Note: the PDK is modified. The flow below ran on IHP SG13G2 with a modified .lib file, in which the cells' delays, pin capacitances and power were randomly rescaled. The results are therefore not those of the original IHP SG13G2. The other PDK files (.lef, .gds, wire RC) are unchanged.

<file path="config.mk">
export PLATFORM = ihp-sg13g2
export DESIGN_NAME = jtkicker_prog_buf
export DESIGN_NICKNAME = d
export VERILOG_FILES = /design/src/rtl/jtkicker_prog_buf.sv
export SDC_FILE = /design/constraint.sdc
export NUM_CORES = 1
export LEC_CHECK = 0
export ABC_AREA = 1
export BUFFER_PORTS_ARGS = -buffer_cell sg13g2_buf_2
export CAP_MARGIN = 20
export CORE_MARGIN = 17
export CORE_UTILIZATION = 56
export DETAILED_ROUTE_END_ITERATION = 10
export LIB_FILES = /design/modified/sg13g2_stdcell_typ_1p20V_25C.lib
export PLACE_DENSITY = 0.76
export SYNTH_ARGS = -nofsm -noshare
export SYNTH_HDL_FRONTEND = slang
export SYNTH_SLANG_ARGS = --single-unit
</file>
<file path="constraint.sdc">
create_clock -name clk -period 0.9 [get_ports clk]
set_input_delay 0 -clock clk [delete_from_list [all_inputs] [get_ports clk]]
set_output_delay 0 -clock clk [all_outputs]
set_load 0.02 [all_outputs]
</file>
<file path="src/rtl/jtkicker_prog_buf.sv">
// jtkicker_prog_buf
// Write buffer between the ROM download stage and the SDRAM programming port.
// Byte writes arriving during a download are queued in a 2**AW entry FIFO and
// replayed one at a time to the SDRAM with a prog_we/sdram_ack handshake.
//
// Optional feature: define PROG_BUF_SWIZZLE_EN to rearrange the low address
// bits of scroll/object GFX writes on push (regions set by SCR_START,
// OBJ_START, PCM_START). Without it addresses are stored unmodified.
//
// Ports:
//   clk, rst_n        clock, asynchronous active-low reset
//   downloading       download in progress (rising edge clears ovf)
//   din_we/addr/data/mask   one-cycle write strobe and its payload
//   prog_we/addr/data/mask  registered write request presented to SDRAM
//   sdram_ack         one-cycle acknowledge of the current prog_we
//   dwnld_busy        download not yet fully committed to SDRAM
//   full              FIFO holds 2**AW entries
//   ovf               sticky: a write was dropped because the FIFO was full
module jtkicker_prog_buf #(
  parameter int          AW        = 4,
  parameter logic [21:0] SCR_START = 22'h0,
  parameter logic [21:0] OBJ_START = 22'h0,
  parameter logic [21:0] PCM_START = 22'h0
) (
  input  logic        clk,
  input  logic        rst_n,
  input  logic        downloading,
  input  logic        din_we,
  input  logic [21:0] din_addr,
  input  logic [7:0]  din_data,
  input  logic [1:0]  din_mask,
  output logic        prog_we,
  output logic [21:0] prog_addr,
  output logic [7:0]  prog_data,
  output logic [1:0]  prog_mask,
  input  logic        sdram_ack,
  output logic        dwnld_busy,
  output logic        full,
  output logic        ovf
);

`ifdef PROG_BUF_SWIZZLE_EN
  localparam bit SWZ_EN = 1'b1;
`else
  localparam bit SWZ_EN = 1'b0;
`endif

  localparam int DEPTH = 1 << AW;

  typedef enum logic [1:0] {IDLE, WAIT, GAP} state_t;

  typedef struct packed {
    logic [21:0] addr;
    logic [7:0]  data;
    logic [1:0]  mask;
  } entry_t;

  // Range tests done as borrow checks on 23-bit differences so that a zero
  // region bound never turns into a constant comparison.
  function automatic logic [21:0] swizzle(input logic [21:0] s);
    logic [22:0] d_scr, d_obj, d_pcm;
    logic [21:0] r;
    d_scr = {1'b0, s} - {1'b0, SCR_START};
    d_obj = {1'b0, s} - {1'b0, OBJ_START};
    d_pcm = {1'b0, s} - {1'b0, PCM_START};
    r     = s;
    if (!d_scr[22] && d_obj[22]) begin
      r[0]   = ~s[3];
      r[3:1] = s[2:0];
    end else if (!d_obj[22] && d_pcm[22]) begin
      r[0]   = ~s[3];
      r[1]   = ~s[4];
      r[5:2] = {s[5], s[2:0]};
    end
    return r;
  endfunction

  entry_t      mem_q [DEPTH];
  logic [AW:0] wr_ptr_q, wr_ptr_d, rd_ptr_q, rd_ptr_d;
  state_t      state_q, state_d;
  entry_t      out_q, out_d;
  logic        prog_we_q, prog_we_d;
  logic        busy_q, busy_d;
  logic        ovf_q, ovf_d;
  logic        dl_q;
  logic        empty, full_w, pop, push, drop;
  logic [21:0] push_addr;

  assign empty  = (wr_ptr_q == rd_ptr_q);
  assign full_w = (wr_ptr_q[AW] != rd_ptr_q[AW]) &&
                  (wr_ptr_q[AW-1:0] == rd_ptr_q[AW-1:0]);
  // The head is only released by an ack while it is being presented.
  assign pop    = (state_q == WAIT) && sdram_ack;
  // A full FIFO still accepts a write in the same cycle the head leaves.
  assign push   = din_we && (!full_w || pop);
  assign drop   = din_we && full_w && !pop;

  assign push_addr = SWZ_EN ? swizzle(din_addr) : din_addr;

  assign wr_ptr_d = push ? wr_ptr_q + 1'b1 : wr_ptr_q;
  assign rd_ptr_d = pop  ? rd_ptr_q + 1'b1 : rd_ptr_q;

  always_ff @(posedge clk) begin
    if (push) mem_q[wr_ptr_q[AW-1:0]] <= '{push_addr, din_data, din_mask};
  end

  always_comb begin
    state_d   = state_q;
    out_d     = out_q;
    prog_we_d = prog_we_q;
    case (state_q)
      IDLE: if (!empty) begin
        out_d     = mem_q[rd_ptr_q[AW-1:0]];
        prog_we_d = 1'b1;
        state_d   = WAIT;
      end
      WAIT: if (sdram_ack) begin
        prog_we_d = 1'b0;
        state_d   = GAP;
      end
      GAP:     state_d = IDLE;
      default: state_d = IDLE;
    endcase
  end

  always_comb begin
    ovf_d = (downloading && !dl_q) ? 1'b0 : ovf_q;
    if (drop) ovf_d = 1'b1;
  end

  // Built from next-state values so busy drops right after the GAP cycle
  // that follows the last ack.
  assign busy_d = downloading || (wr_ptr_d != rd_ptr_d) || (state_d != IDLE);

  always_ff @(posedge clk or negedge rst_n) begin
    if (!rst_n) begin
      wr_ptr_q  <= '0;
      rd_ptr_q  <= '0;
      state_q   <= IDLE;
      out_q     <= '0;
      prog_we_q <= 1'b0;
      busy_q    <= 1'b0;
      ovf_q     <= 1'b0;
      dl_q      <= 1'b0;
    end else begin
      wr_ptr_q  <= wr_ptr_d;
      rd_ptr_q  <= rd_ptr_d;
      state_q   <= state_d;
      out_q     <= out_d;
      prog_we_q <= prog_we_d;
      busy_q    <= busy_d;
      ovf_q     <= ovf_d;
      dl_q      <= downloading;
    end
  end

  assign prog_we    = prog_we_q;
  assign prog_addr  = out_q.addr;
  assign prog_data  = out_q.data;
  assign prog_mask  = out_q.mask;
  assign dwnld_busy = busy_q;
  assign full       = full_w;
  assign ovf        = ovf_q;

endmodule
</file>
<file path="ihp-sg13g2_excerpts/config.mk">
# From ihp-sg13g2/config.mk (excerpt)
# A value set with ?= is a default, which the design's own settings replace.
export DONT_USE_CELLS += \
sg13g2_lgcp_1 \
sg13g2_sighold \
sg13g2_slgcp_1 \
sg13g2_dfrbp_2
export CORE_MARGIN ?= 17.5
export PLACE_DENSITY ?= 0.65
export MIN_ROUTING_LAYER    ?= Metal2
export MAX_ROUTING_LAYER    ?= Metal5
</file>
<file path="ihp-sg13g2_excerpts/tech.lef">
# From ihp-sg13g2/lef/sg13g2_tech.lef (excerpt)
LAYER Metal2
  TYPE ROUTING ;
  DIRECTION VERTICAL ;
  PITCH 0.48 ;
  WIDTH 0.20 ;
END Metal2
LAYER Metal3
  TYPE ROUTING ;
  DIRECTION HORIZONTAL ;
  PITCH 0.42 ;
  WIDTH 0.20 ;
END Metal3
LAYER Metal4
  TYPE ROUTING ;
  DIRECTION VERTICAL ;
  PITCH 0.48 ;
  WIDTH 0.20 ;
END Metal4
LAYER Metal5
  TYPE ROUTING ;
  DIRECTION HORIZONTAL ;
  PITCH 0.42 ;
  WIDTH 0.20 ;
END Metal5
# From ihp-sg13g2/lef/sg13g2_stdcell.lef (excerpt)
SITE CoreSite
  CLASS CORE ;
  SIZE 0.48 BY 3.78 ;
END CoreSite
</file>
<file path="ihp-sg13g2_excerpts/setRC.tcl">
# From ihp-sg13g2/setRC.tcl (excerpt)
# kohm/um and pF/um, for estimates until the routed wires are extracted.
set_layer_rc -layer Metal2 -resistance 2.53519E-03 -capacitance 1.69121E-04
set_layer_rc -layer Metal3 -resistance 1.54329E-03 -capacitance 1.82832E-04
set_layer_rc -layer Metal4 -resistance 6.31424E-04 -capacitance 1.66454E-04
set_layer_rc -layer Metal5 -resistance 6.84051E-04 -capacitance 8.57431E-05
set_wire_rc -signal -resistance 2.07259E-03 -capacitance 1.73072E-04
set_wire_rc -clock -resistance 2.48603E-03 -capacitance 1.44812E-04
</file>
<file path="ihp-sg13g2_excerpts/modified/cells.lib">
/* modified .lib (not the original values) */
/* An excerpt, not the whole library; the values are the modified ones that the flow read. It holds,
   for a selection of cell families, the type with the most instances after synthesis. Some cells of
   the worst setup path after layout are included. Delay tables are given for some arcs of that
   path, cut to the rows and columns near its slews and loads. Where several tables fit an arc's
   edges, the slowest sets its delay; tables that set no delay on this path are left out. Further
   tables are examples, with their first few index points only. Everything else is left out. */
/* /design/modified/sg13g2_stdcell_typ_1p20V_25C.lib (modified) */
library (sg13g2_stdcell_typ_1p20V_25C) {
  delay_model : table_lookup;
  capacitive_load_unit (1,pf);
  leakage_power_unit : "1pW";
  time_unit : "1ns";
  voltage_unit : "1V";
  nom_voltage : 1.2;
  power_lut_template (POWER_7x7ds1) {
    variable_1 : input_transition_time;
    variable_2 : total_output_net_capacitance;
  }
  lu_table_template (TIMING_DELAY_7x7ds1) {
    variable_1 : input_net_transition;
    variable_2 : total_output_net_capacitance;
  }
  power_lut_template (passive_POWER_7x1ds1) {
    variable_1 : input_transition_time;
  }
  cell (sg13g2_a21oi_1) {
    area : 9.072;
    cell_leakage_power : 107.608;
    pin (Y) {
      direction : "output";
      function : "!((A1*A2)+B1)";
      max_capacitance : 0.3;
      timing () {
        related_pin : "A1";
        timing_sense : negative_unate;
        timing_type : combinational;
        cell_rise (TIMING_DELAY_7x7ds1) {
          index_1 ("0.0186, 0.0966, 0.174");
          index_2 ("0.001, 0.0234");
          values ( \
            "0.0333062, 0.126879", \
            "0.0515799, 0.149925", \
            "0.061583, 0.169301" \
          );
        }
      }
    }
    pin (A1) {
      direction : "input";
      capacitance : 0.00304406;
    }
    pin (A2) {
      direction : "input";
      capacitance : 0.00307998;
    }
    pin (B1) {
      direction : "input";
      capacitance : 0.00290707;
    }
  }
  cell (sg13g2_and2_1) {
    area : 9.072;
    cell_leakage_power : 134.858;
    pin (X) {
      direction : "output";
      function : "(A*B)";
      max_capacitance : 0.3;
      timing () {
        related_pin : "A";
        timing_sense : positive_unate;
        timing_type : combinational;
        cell_rise (TIMING_DELAY_7x7ds1) {
          index_1 ("0.0186, 0.0966, 0.174");
          index_2 ("0.001, 0.0234");
          values ( \
            "0.0338117, 0.0688918", \
            "0.0502285, 0.085805", \
            "0.0610016, 0.0969995" \
          );
        }
      }
    }
    pin (A) {
      direction : "input";
      capacitance : 0.00300022;
    }
    pin (B) {
      direction : "input";
      capacitance : 0.00299262;
    }
  }
  cell (sg13g2_buf_1) {
    area : 7.2576;
    cell_leakage_power : 69.4997;
    pin (X) {
      direction : "output";
      function : "A";
      max_capacitance : 0.3;
    }
    pin (A) {
      direction : "input";
      capacitance : 0.00264817;
    }
  }
  cell (sg13g2_buf_2) {
    area : 9.072;
    pin (X) {
      direction : "output";
      function : "A";
      max_capacitance : 0.6;
      timing () {
        related_pin : "A";
        timing_sense : positive_unate;
        timing_type : combinational;
        cell_fall (TIMING_DELAY_7x7ds1) {
          index_1 ("0.0186, 0.0966, 0.174");
          index_2 ("0.001, 0.0468");
          values ( \
            "0.0555534, 0.111537", \
            "0.0885691, 0.145736", \
            "0.110276, 0.169175" \
          );
        }
      }
    }
    pin (A) {
      direction : "input";
      capacitance : 0.00306453;
    }
  }
  cell (sg13g2_dfrbpq_1) {
    area : 48.9888;
    cell_leakage_power : 265.468;
    pin (Q) {
      direction : "output";
      function : "IQ";
      max_capacitance : 0.3;
    }
    pin (CLK) {
      direction : "input";
      capacitance : 0.00243732;
      internal_power () {
        rise_power (passive_POWER_7x1ds1) {
          index_1 ("0.0186, 0.0966");
          values ( \
            "0.00927931, 0.00895482" \
          );
        }
      }
    }
    pin (D) {
      direction : "input";
      capacitance : 0.00124927;
    }
    pin (RESET_B) {
      direction : "input";
      capacitance : 0.00447626;
    }
    ff (IQ,IQN) {
      clear : "RESET_B'";
      clocked_on : "CLK";
      next_state : "D";
    }
  }
  cell (sg13g2_dfrbpq_2) {
    area : 50.8032;
    pin (Q) {
      direction : "output";
      function : "IQ";
      max_capacitance : 0.6;
      timing () {
        related_pin : "CLK";
        timing_sense : non_unate;
        timing_type : rising_edge;
        cell_fall (TIMING_DELAY_7x7ds1) {
          index_1 ("0.0186, 0.0966, 0.174");
          index_2 ("0.001, 0.0468, 0.078");
          values ( \
            "0.123429, 0.169585, 0.195529", \
            "0.151236, 0.197339, 0.223311", \
            "0.169969, 0.216068, 0.242043" \
          );
        }
      }
    }
    pin (CLK) {
      direction : "input";
      capacitance : 0.00244557;
    }
    pin (D) {
      direction : "input";
      capacitance : 0.00125249;
    }
    pin (RESET_B) {
      direction : "input";
      capacitance : 0.00451503;
    }
    ff (IQ,IQN) {
      clear : "RESET_B'";
      clocked_on : "CLK";
      next_state : "D";
    }
  }
  cell (sg13g2_inv_1) {
    area : 5.4432;
    cell_leakage_power : 44.1022;
    pin (Y) {
      direction : "output";
      function : "!(A)";
      max_capacitance : 0.3;
      timing () {
        related_pin : "A";
        timing_sense : negative_unate;
        timing_type : combinational;
        cell_rise (TIMING_DELAY_7x7ds1) {
          index_1 ("0.0186, 0.0966, 0.174");
          index_2 ("0.001, 0.0234");
          values ( \
            "0.0199478, 0.08235", \
            "0.0386384, 0.123558", \
            "0.0479755, 0.156199" \
          );
        }
      }
    }
    pin (A) {
      direction : "input";
      capacitance : 0.00252336;
    }
  }
  cell (sg13g2_nand2_1) {
    area : 7.2576;
    cell_leakage_power : 70.6837;
    pin (Y) {
      direction : "output";
      function : "!(A*B)";
      max_capacitance : 0.3;
      internal_power () {
        related_pin : "B";
        rise_power (POWER_7x7ds1) {
          index_1 ("0.0186, 0.0966, 0.174");
          index_2 ("0.001, 0.0234");
          values ( \
            "0.00113171, 0.00121731", \
            "0.0010432, 0.00113833", \
            "0.0011107, 0.00110255" \
          );
        }
      }
    }
    pin (A) {
      direction : "input";
      capacitance : 0.0034054;
    }
    pin (B) {
      direction : "input";
      capacitance : 0.00351418;
    }
  }
  cell (sg13g2_nand4_1) {
    area : 10.8864;
    pin (Y) {
      direction : "output";
      function : "!(A*B*C*D)";
      max_capacitance : 0.3;
      timing () {
        related_pin : "A";
        timing_sense : negative_unate;
        timing_type : combinational;
        cell_fall (TIMING_DELAY_7x7ds1) {
          index_1 ("0.0186, 0.0966");
          index_2 ("0.001, 0.0234");
          values ( \
            "0.0319996, 0.132278", \
            "0.0466389, 0.150921" \
          );
        }
      }
    }
    pin (A) {
      direction : "input";
      capacitance : 0.00338782;
    }
    pin (B) {
      direction : "input";
      capacitance : 0.0035522;
    }
    pin (C) {
      direction : "input";
      capacitance : 0.0035743;
    }
    pin (D) {
      direction : "input";
      capacitance : 0.00353922;
    }
  }
  cell (sg13g2_nor2_1) {
    area : 7.2576;
    cell_leakage_power : 47.2664;
    pin (Y) {
      direction : "output";
      function : "!(A+B)";
      max_capacitance : 0.3;
      internal_power () {
        related_pin : "B";
        rise_power (POWER_7x7ds1) {
          index_1 ("0.0186, 0.0966");
          index_2 ("0.001, 0.0234, 0.039");
          values ( \
            "0.0021685, 0.0025741, 0.00257653", \
            "0.00208752, 0.0023282, 0.00236268" \
          );
        }
      }
    }
    pin (A) {
      direction : "input";
      capacitance : 0.00343597;
    }
    pin (B) {
      direction : "input";
      capacitance : 0.00329854;
    }
  }
  cell (sg13g2_nor2_2) {
    area : 10.8864;
    pin (Y) {
      direction : "output";
      function : "!(A+B)";
      max_capacitance : 0.3;
      timing () {
        related_pin : "B";
        timing_sense : negative_unate;
        timing_type : combinational;
        cell_rise (TIMING_DELAY_7x7ds1) {
          index_1 ("0.0186, 0.0966");
          index_2 ("0.001, 0.0234");
          values ( \
            "0.0167729, 0.0536313", \
            "0.0278558, 0.0719507" \
          );
        }
      }
    }
    pin (A) {
      direction : "input";
      capacitance : 0.00655775;
    }
    pin (B) {
      direction : "input";
      capacitance : 0.00633288;
    }
  }
  cell (sg13g2_o21ai_1) {
    area : 9.072;
    cell_leakage_power : 102.578;
    pin (Y) {
      direction : "output";
      function : "!((A1+A2)*B1)";
      max_capacitance : 0.3;
      timing () {
        related_pin : "A2";
        timing_sense : negative_unate;
        timing_type : combinational;
        cell_rise (TIMING_DELAY_7x7ds1) {
          index_1 ("0.0186, 0.0966, 0.174");
          index_2 ("0.001, 0.0234");
          values ( \
            "0.03626, 0.134146", \
            "0.0544964, 0.156235", \
            "0.067296, 0.177813" \
          );
        }
      }
    }
    pin (A1) {
      direction : "input";
      capacitance : 0.00418072;
    }
    pin (A2) {
      direction : "input";
      capacitance : 0.00414234;
    }
    pin (B1) {
      direction : "input";
      capacitance : 0.00397994;
    }
  }
  cell (sg13g2_tiehi) {
    area : 7.2576;
    cell_leakage_power : 49.9368;
    pin (L_HI) {
      direction : "output";
      function : "1";
    }
  }
  cell (sg13g2_xnor2_1) {
    area : 14.5152;
    cell_leakage_power : 99.3312;
    pin (Y) {
      direction : "output";
      function : "!(A^B)";
      max_capacitance : 0.3;
      timing () {
        related_pin : "A";
        timing_sense : positive_unate;
        timing_type : combinational;
        when : "B";
        cell_fall (TIMING_DELAY_7x7ds1) {
          index_1 ("0.0186, 0.0966");
          index_2 ("0.001, 0.0234, 0.039");
          values ( \
            "0.0434277, 0.102449, 0.141658", \
            "0.0651077, 0.124253, 0.163553" \
          );
        }
      }
    }
    pin (A) {
      direction : "input";
      capacitance : 0.00489096;
    }
    pin (B) {
      direction : "input";
      capacitance : 0.00442683;
    }
  }
}
</file>
(results with the modified .lib)
======== Word level (Yosys, flattened, before mapping) ========
Memories as Yosys holds them, arrays and structs flattened. A register that Yosys moved wholly into a read port is not among the register bits.
Index checks and enable logic that the tools add are counted.
operators by class
  eq/ne operators ......................... 7
  reduce and logical (&&, ||, !) cells .... 19
  multiplexer cells ....................... 12
  bitwise gates (word level) .............. 1
  add/sub/neg operators ................... 2
operator list
  kind                                                 number
  adder 5 x 1 -> 5 bit, second input constant          2
  two-way mux 5 bit                                    2
  logical AND 1 bit                                    6
  two-way mux 1 bit                                    6
  nonzero test 2 bit                                   3
  equality test 5 bit                                  1
  != test 5 bit                                        1
  equality test 4 bit                                  1
  logical NOT 1 bit                                    4
  two-way mux 2 bit                                    2
  != test 2 bit, second input constant                 2
  one-hot mux 2 bit (2 select lines)                   1
  logical OR 1 bit                                     3
  AND reduction 3 bit                                  1
  equality test 2 x 1 -> 1 bit, second input constant  1
  logical NOT 2 bit                                    1
  one-hot mux 1 bit (2 select lines)                   1
  AND reduction 2 bit                                  1
  != test 1 bit                                        1
  inverter 1 bit                                       1
word-level totals
  memories ................................ 1
  input port bits ......................... 37
  flip-flop bits (word level) ............. 16
  logic and storage cells ................. 49
  RAM bits ................................ 512
memories
  memory  depth  width  rd ports  clocked after Yosys merged registers in  wr ports  RTL line  RTL
  mem_q   16     32     1         1                                        1         78        entry_t mem_q [DEPTH];

======== Depth between registers and ports, before layout ========
  depth after elaboration ................. 9
  mapped depth ............................ 16

======== Worst setup path before layout ========
OpenSTA, ideal clock, no wires.
  kind .................................... register -> register
  from .................................... register rd_ptr_q[3]
  to ...................................... memory mem_q[6][22] in the netlist's numbering
  library setup time ...................... 0.087 ns
  cell stages (with the launch flop) ...... 15
  path slack .............................. -0.032 ns
  period minus slack after synthesis ...... 0.932 ns
  path buffers ............................ 4
  arrival ................................. 0.845 ns
  path through ............................ dfrbpq_1 buf_16 xnor2_1 nand2_2 nor2_2 nand3_1 buf_8 nand2_2 inv_8 nand3_1 nor2_2 buf_16 buf_16 nor2_1 a21oi_2
on the way
  word-level cells in the longest chain between the ends .. 7
RTL lines
  what                                     RTL line  RTL
  from (decl)                              79        logic [AW:0] wr_ptr_q, wr_ptr_d, rd_ptr_q, rd_ptr_d;
  from (signal assigned)                   147       rd_ptr_q <= rd_ptr_d;
  equality test 4 bit                      91        (wr_ptr_q[AW-1:0] == rd_ptr_q[AW-1:0]);
  logical AND 1 bit                        90        assign full_w = (wr_ptr_q[AW] != rd_ptr_q[AW]) &&
  logical NOT 1 bit                        95        assign push = din_we && (!full_w || pop);
  logical OR 1 bit                         95
  logical AND 1 bit                        95
  two-way mux 1 bit                        104       if (push) mem_q[wr_ptr_q[AW-1:0]] <= '{push_addr, din_data, din_mask};
  two-way mux 1 bit (implied by the code)  104
  to (decl)                                78
Every way passes these cells.

======== Final worst setup path ========
  from .................................... register rd_ptr_q[0]
  to ...................................... memory mem_q[15][30] in the netlist's numbering
Same word-level chain as after synthesis.

======== Use of the excerpt's cells after synthesis ========
instances and area
  library cell                   number  area (um2)
  nand2_1                        561     4071.5
  dfrbpq_1                       560     27433.7
  nor2_1                         425     3084.5
  a21oi_1                        253     2295.2
  o21ai_1                        234     2122.8
  inv_1                          219     1192.1
  buf_1                          77      558.8
  nand4_1                        49      533.4
  buf_2                          41      372.0
  nor2_2                         10      108.9
  and2_1                         10      90.7
  xnor2_1                        6       87.1
  tiehi                          1       7.3
  types not in the excerpt (19)  552     8267.6
  total                          2998    50225.6

======== Slew, load and delay along the final worst setup path ========
With extracted wires. A load is pins plus wire; the timer also models wire resistance, so a delay can differ from the table's value at that load.
launch
  kind .................................... register -> register
  launch clock arrival .................... 0.3170 ns
arcs
  library cell  arc       edges         input wire delay (ns)  input transition (ns)  fanout  load capacitance (pF)  arc delay (ns)  output arrival (ns)
  dfrbpq_2      CLK -> Q  rise -> fall  0.0000                 0.0221                 2       0.0242                 0.1478          0.4648
  xnor2_1       A -> Y    fall -> fall  0.0004                 0.0367                 1       0.0204                 0.0993          0.5644
  nand2_2       A -> Y    fall -> rise  0.0008                 0.0823                 2       0.0164                 0.0361          0.6013
  nor2_2        A -> Y    rise -> fall  0.0002                 0.0294                 2       0.0150                 0.0245          0.6260
  nand3_1       A -> Y    fall -> rise  0.0003                 0.0187                 4       0.0199                 0.0444          0.6706
  nand4_1       A -> Y    rise -> fall  0.0002                 0.0575                 4       0.0217                 0.1335          0.8043
  buf_1         A -> X    fall -> fall  0.0002                 0.1489                 1       0.0078                 0.1060          0.9105
  nor2_2        B -> Y    fall -> rise  0.0001                 0.0337                 3       0.0204                 0.0520          0.9626
  nand2_2       A -> Y    rise -> fall  0.0002                 0.0542                 5       0.0650                 0.1033          1.0660
  buf_8         A -> X    fall -> fall  0.0003                 0.1117                 5       0.0763                 0.1194          1.1856
  buf_2         A -> X    fall -> fall  0.0019                 0.0415                 2       0.0125                 0.0793          1.2669
  o21ai_1       A2 -> Y   fall -> rise  0.0002                 0.0290                 1       0.0108                 0.0818          1.3488
end of the path
  arrival ................................. 1.3491 ns
  data required time ...................... 1.1142 ns
  path slack .............................. -0.2349 ns

(results with the modified .lib)
==> impl_metrics.yaml <==
detailed_routing:
  wl_metal2_mm: 68.7
  vias: 25900
  wl_mm: 133
  vias_per_cell: 6.40
  dr.pass1.iters: 5
  metal3_wirelength_mm: 47.5
  drc: 0
  wire_per_inst_um: 32.8
  metal4_wirelength_mm: 16.4
  final_antenna_net_count: 0
  drt_iter0_drc: 2477
cells_and_area:
  syn2layout_area_growth_pct: 37.8
  final_nets: 4085
  drive_gt1_frac: 0.275
  utilization: 0.785
  diodes: 0
power_and_ir_drop:
  switching_power_w: 0.0356
  p_per_area_mw_per_mm2: 1590
  power_frac_clock: 0.210
  p_leak_nw: 1470
  irDropWorstVdd_v: 0.0441
  switching_share: 0.324
  comb_power_share: 0.363
  seqPwrFrac: 0.427
  power_w: 0.110
  intPower_w: 0.0745
place:
  dp_slack_ps: -220
  hpwl_mm: 85.7
  numPortBuffers: 72
  gp_congestion: 0.491
sta:
  finalCriticalPeriod_ps: 1130
  setup_ws_ps: -235
  slew-limit-headroom: 0.889
  hold_violations: 0
  period_share: 1.26
  fmax_mhz: 881
  worst_slew_pin_slew_ps: 279
  final.setup_skew_ps: 11.6
  rsz0062_at_grt: "yes"
  setup_viol: 550
  drv_slew: 0
  drv_fanout: 1
status:
  violations: "fanout limit, setup timing"
  status: "complete, but fails checks"
floorplan:
  die_w_um: 333
  ios: 73
  start_util: 0.570
  fp.dieH_um: 333
  coreArea_sq_mm: 0.0882
  num_rows: 78
  nWellTaps: 0
  dieArea_sq_mm: 0.111
worst_setup_path:
  arrival_ps: 1350
  r2r_cells: 11
  critical_path.startpoint_type: "flip-flop"
  crit_start: "rd_ptr_q[0]$_DFF_PN0_"
  crit_type: "flip-flop to flip-flop"
  crit_path_end: "mem_q[15][30]$_DFFE_PP_"
  crit_fanout: 5
  r2r_slack_ps: -230
  r2r-end: "mem_q[15][30]$_DFFE_PP_"
  reg2reg_from: "rd_ptr_q[0]$_DFF_PN0_"
  crit_required_ps: 1110
  critPathCaptureType: "flip-flop"
global_routing:
  grt-ovfl-total: 0
  grt_pass1_vias: 24100
  grt_max_degree: 17
  gr-usage-all-layers: 0.139
  grt_first_pass_wirelength_mm: 181
  antenna_found_initial: 0
yosys:
  yosys_warnings: 1
  synth_top_area_share: 0.546
  synth_cells: 2998
  synth-seq-cells: 560
  synth_area_sq_mm: 0.0502
  synth_area_leaders: "dfrbpq_1, nand2_1, nor2_1"
  synth_top_cell_by_area: "dfrbpq_1"
  syn_area_per_cell_sq_um: 16.8
  ys_types: 32
  seq_area_frac_synth: 0.546
clocking:
  cts_made_buffers: 87
  htreeDepth: 4
  insertion_delay_ps: 320
  root_buffer: "buf_16"
  cts_tree: "built"
  cts.sinks: 560
  cts_buffer_depth: 3
  clk_pin_slew_ps: 20
min_path:
  min_path_type: "input port to flip-flop"
  holdPathStages: 4
flow_run:
  drv_cap: 0
per-stage QoR:
| step | hold slack, ps | instances | setup TNS [ps] | instance area (sq um) |
|---|---|---|---|---|
| after floorplan | 23.9 | 3509 | -2910 | 54600 |
| after global placement | 97.8 | 3837 | -42410 | 57800 |
| after detailed placement | 95.4 | 3837 | -44100 | 57800 |
| after CTS | 2.33 | 4012 | -32300 | 66300 |
| after global routing | 65.9 | 4056 | -110720 | 69200 |
| final | 96.1 | 4056 | -77550 | 69200 |
placed cells by master, fill, tap and decap left out, types with 2 or more instances in the layout:
cell	instances
a21o_1	22
and2_1	10
dfrbpq_1	556
buf_4	35
a21oi_1	147
nor3_2	4
nand2_1	450
dlygate4sd3_1	35
o21ai_1	234
nor3_1	54
buf_2	165
buf_8	170
xor2_1	2
nand3_1	156
nand2_2	117
nand2b_2	2
nand4_1	49
xnor2_1	6
dfrbpq_2	4
tiehi	512
nand2b_1	3
a22oi_1	17
a21oi_2	189
buf_16	226
inv_2	2
a221oi_1	57
inv_8	3
inv_1	216
nor2_2	196
buf_1	174
nor2_1	239
Yosys cell counts (all sizes together):
cell type	instances
nor2b	2
a221oi	57
and2	10
nor2	435
nand3b	1
a21oi	336
inv	222
a22oi	17
nand3	156
xor2	2
nand4	49
dfrbpq	560
nand2	567
nand2b	5
xnor2	6
o21ai	234
a21o	22
tiehi	1
nor3	58
buf	258
registers in the layout, indices dropped and copies added, names as in the netlist:
register and count:
prog_data 8, ovf 1, prog_mask 2, prog_we 1, state_q 2, prog_addr 22, rd_ptr_q 5, dl_q 1
mem_q 512, wr_ptr_q 5, dwnld_busy 1
critical path: stages (launching register included):
cell      delay (ps)
dfrbpq_2         150
xnor2_1          100
nand2_2           40
nor2_2            20
nand3_1           40
nand4_1          130
buf_1            110
nor2_2            50
nand2_2          100
buf_8            120
buf_2             80
o21ai_1           80
repair_timing:
item / 4_1_cts / 5_1_grt
setup buffers: 47 / 49
hold endpoints to repair: 291 / 12
resized for setup: 399 / 296
hold buffers: 34 / 1
endpoints found under the setup margin: 510 / 549
pin swaps: 41 / 23
metal layers:
layer,track usage,share of wire
Metal2,0.372,0.52
Metal3,0.188,0.36
Metal5,0,0.0027
Metal4,0.0160,0.12
layout make-up:
type,instances,area (sq um)
Sequential cell,560,27400
Fill cell,3000,19000
Multi-Input combinational cell,1957,18700
Timing Repair Buffer,708,13700
Clock buffer,97,4400
Tie cell,512,3720
Inverter,222,1260
worst min-delay path by stage:
stage | end | slack (ps) | start
floorplan | dl_q$_DFF_PN0_ | 20 | downloading
global placement | dl_q$_DFF_PN0_ | 100 | downloading
detailed placement | dl_q$_DFF_PN0_ | 100 | downloading
CTS | mem_q[6][26]$_DFFE_PP_ | 2 | din_addr[16]
global route | dl_q$_DFF_PN0_ | 70 | downloading
finish | mem_q[12][14]$_DFFE_PP_ | 100 | din_addr[4]
cell families after synthesis:
family                 Yosys count  share of synthesized area
AO/OA/AOI/OAI                  666                      0.138
XOR/XNOR                         8                    0.00231
buffers and inverters          480                      0.115
flip-flops                     560                      0.546
other                            1                   0.000145
AND/OR/NAND/NOR               1283                      0.199
power by group through the flow:
stage,Combinational (W),Clock (W),Sequential [W]
2_1_floorplan,0.0197,0,0.0452
3_3_place_gp,0.0304,0,0.0459
3_5_place_dp,0.0315,0,0.0463
4_1_cts,0.0360,0.0230,0.0464
5_1_grt,0.0429,0.0241,0.0477
6_report,0.0399,0.0231,0.0471
Note: power is estimated with default switching activity, not from simulation.
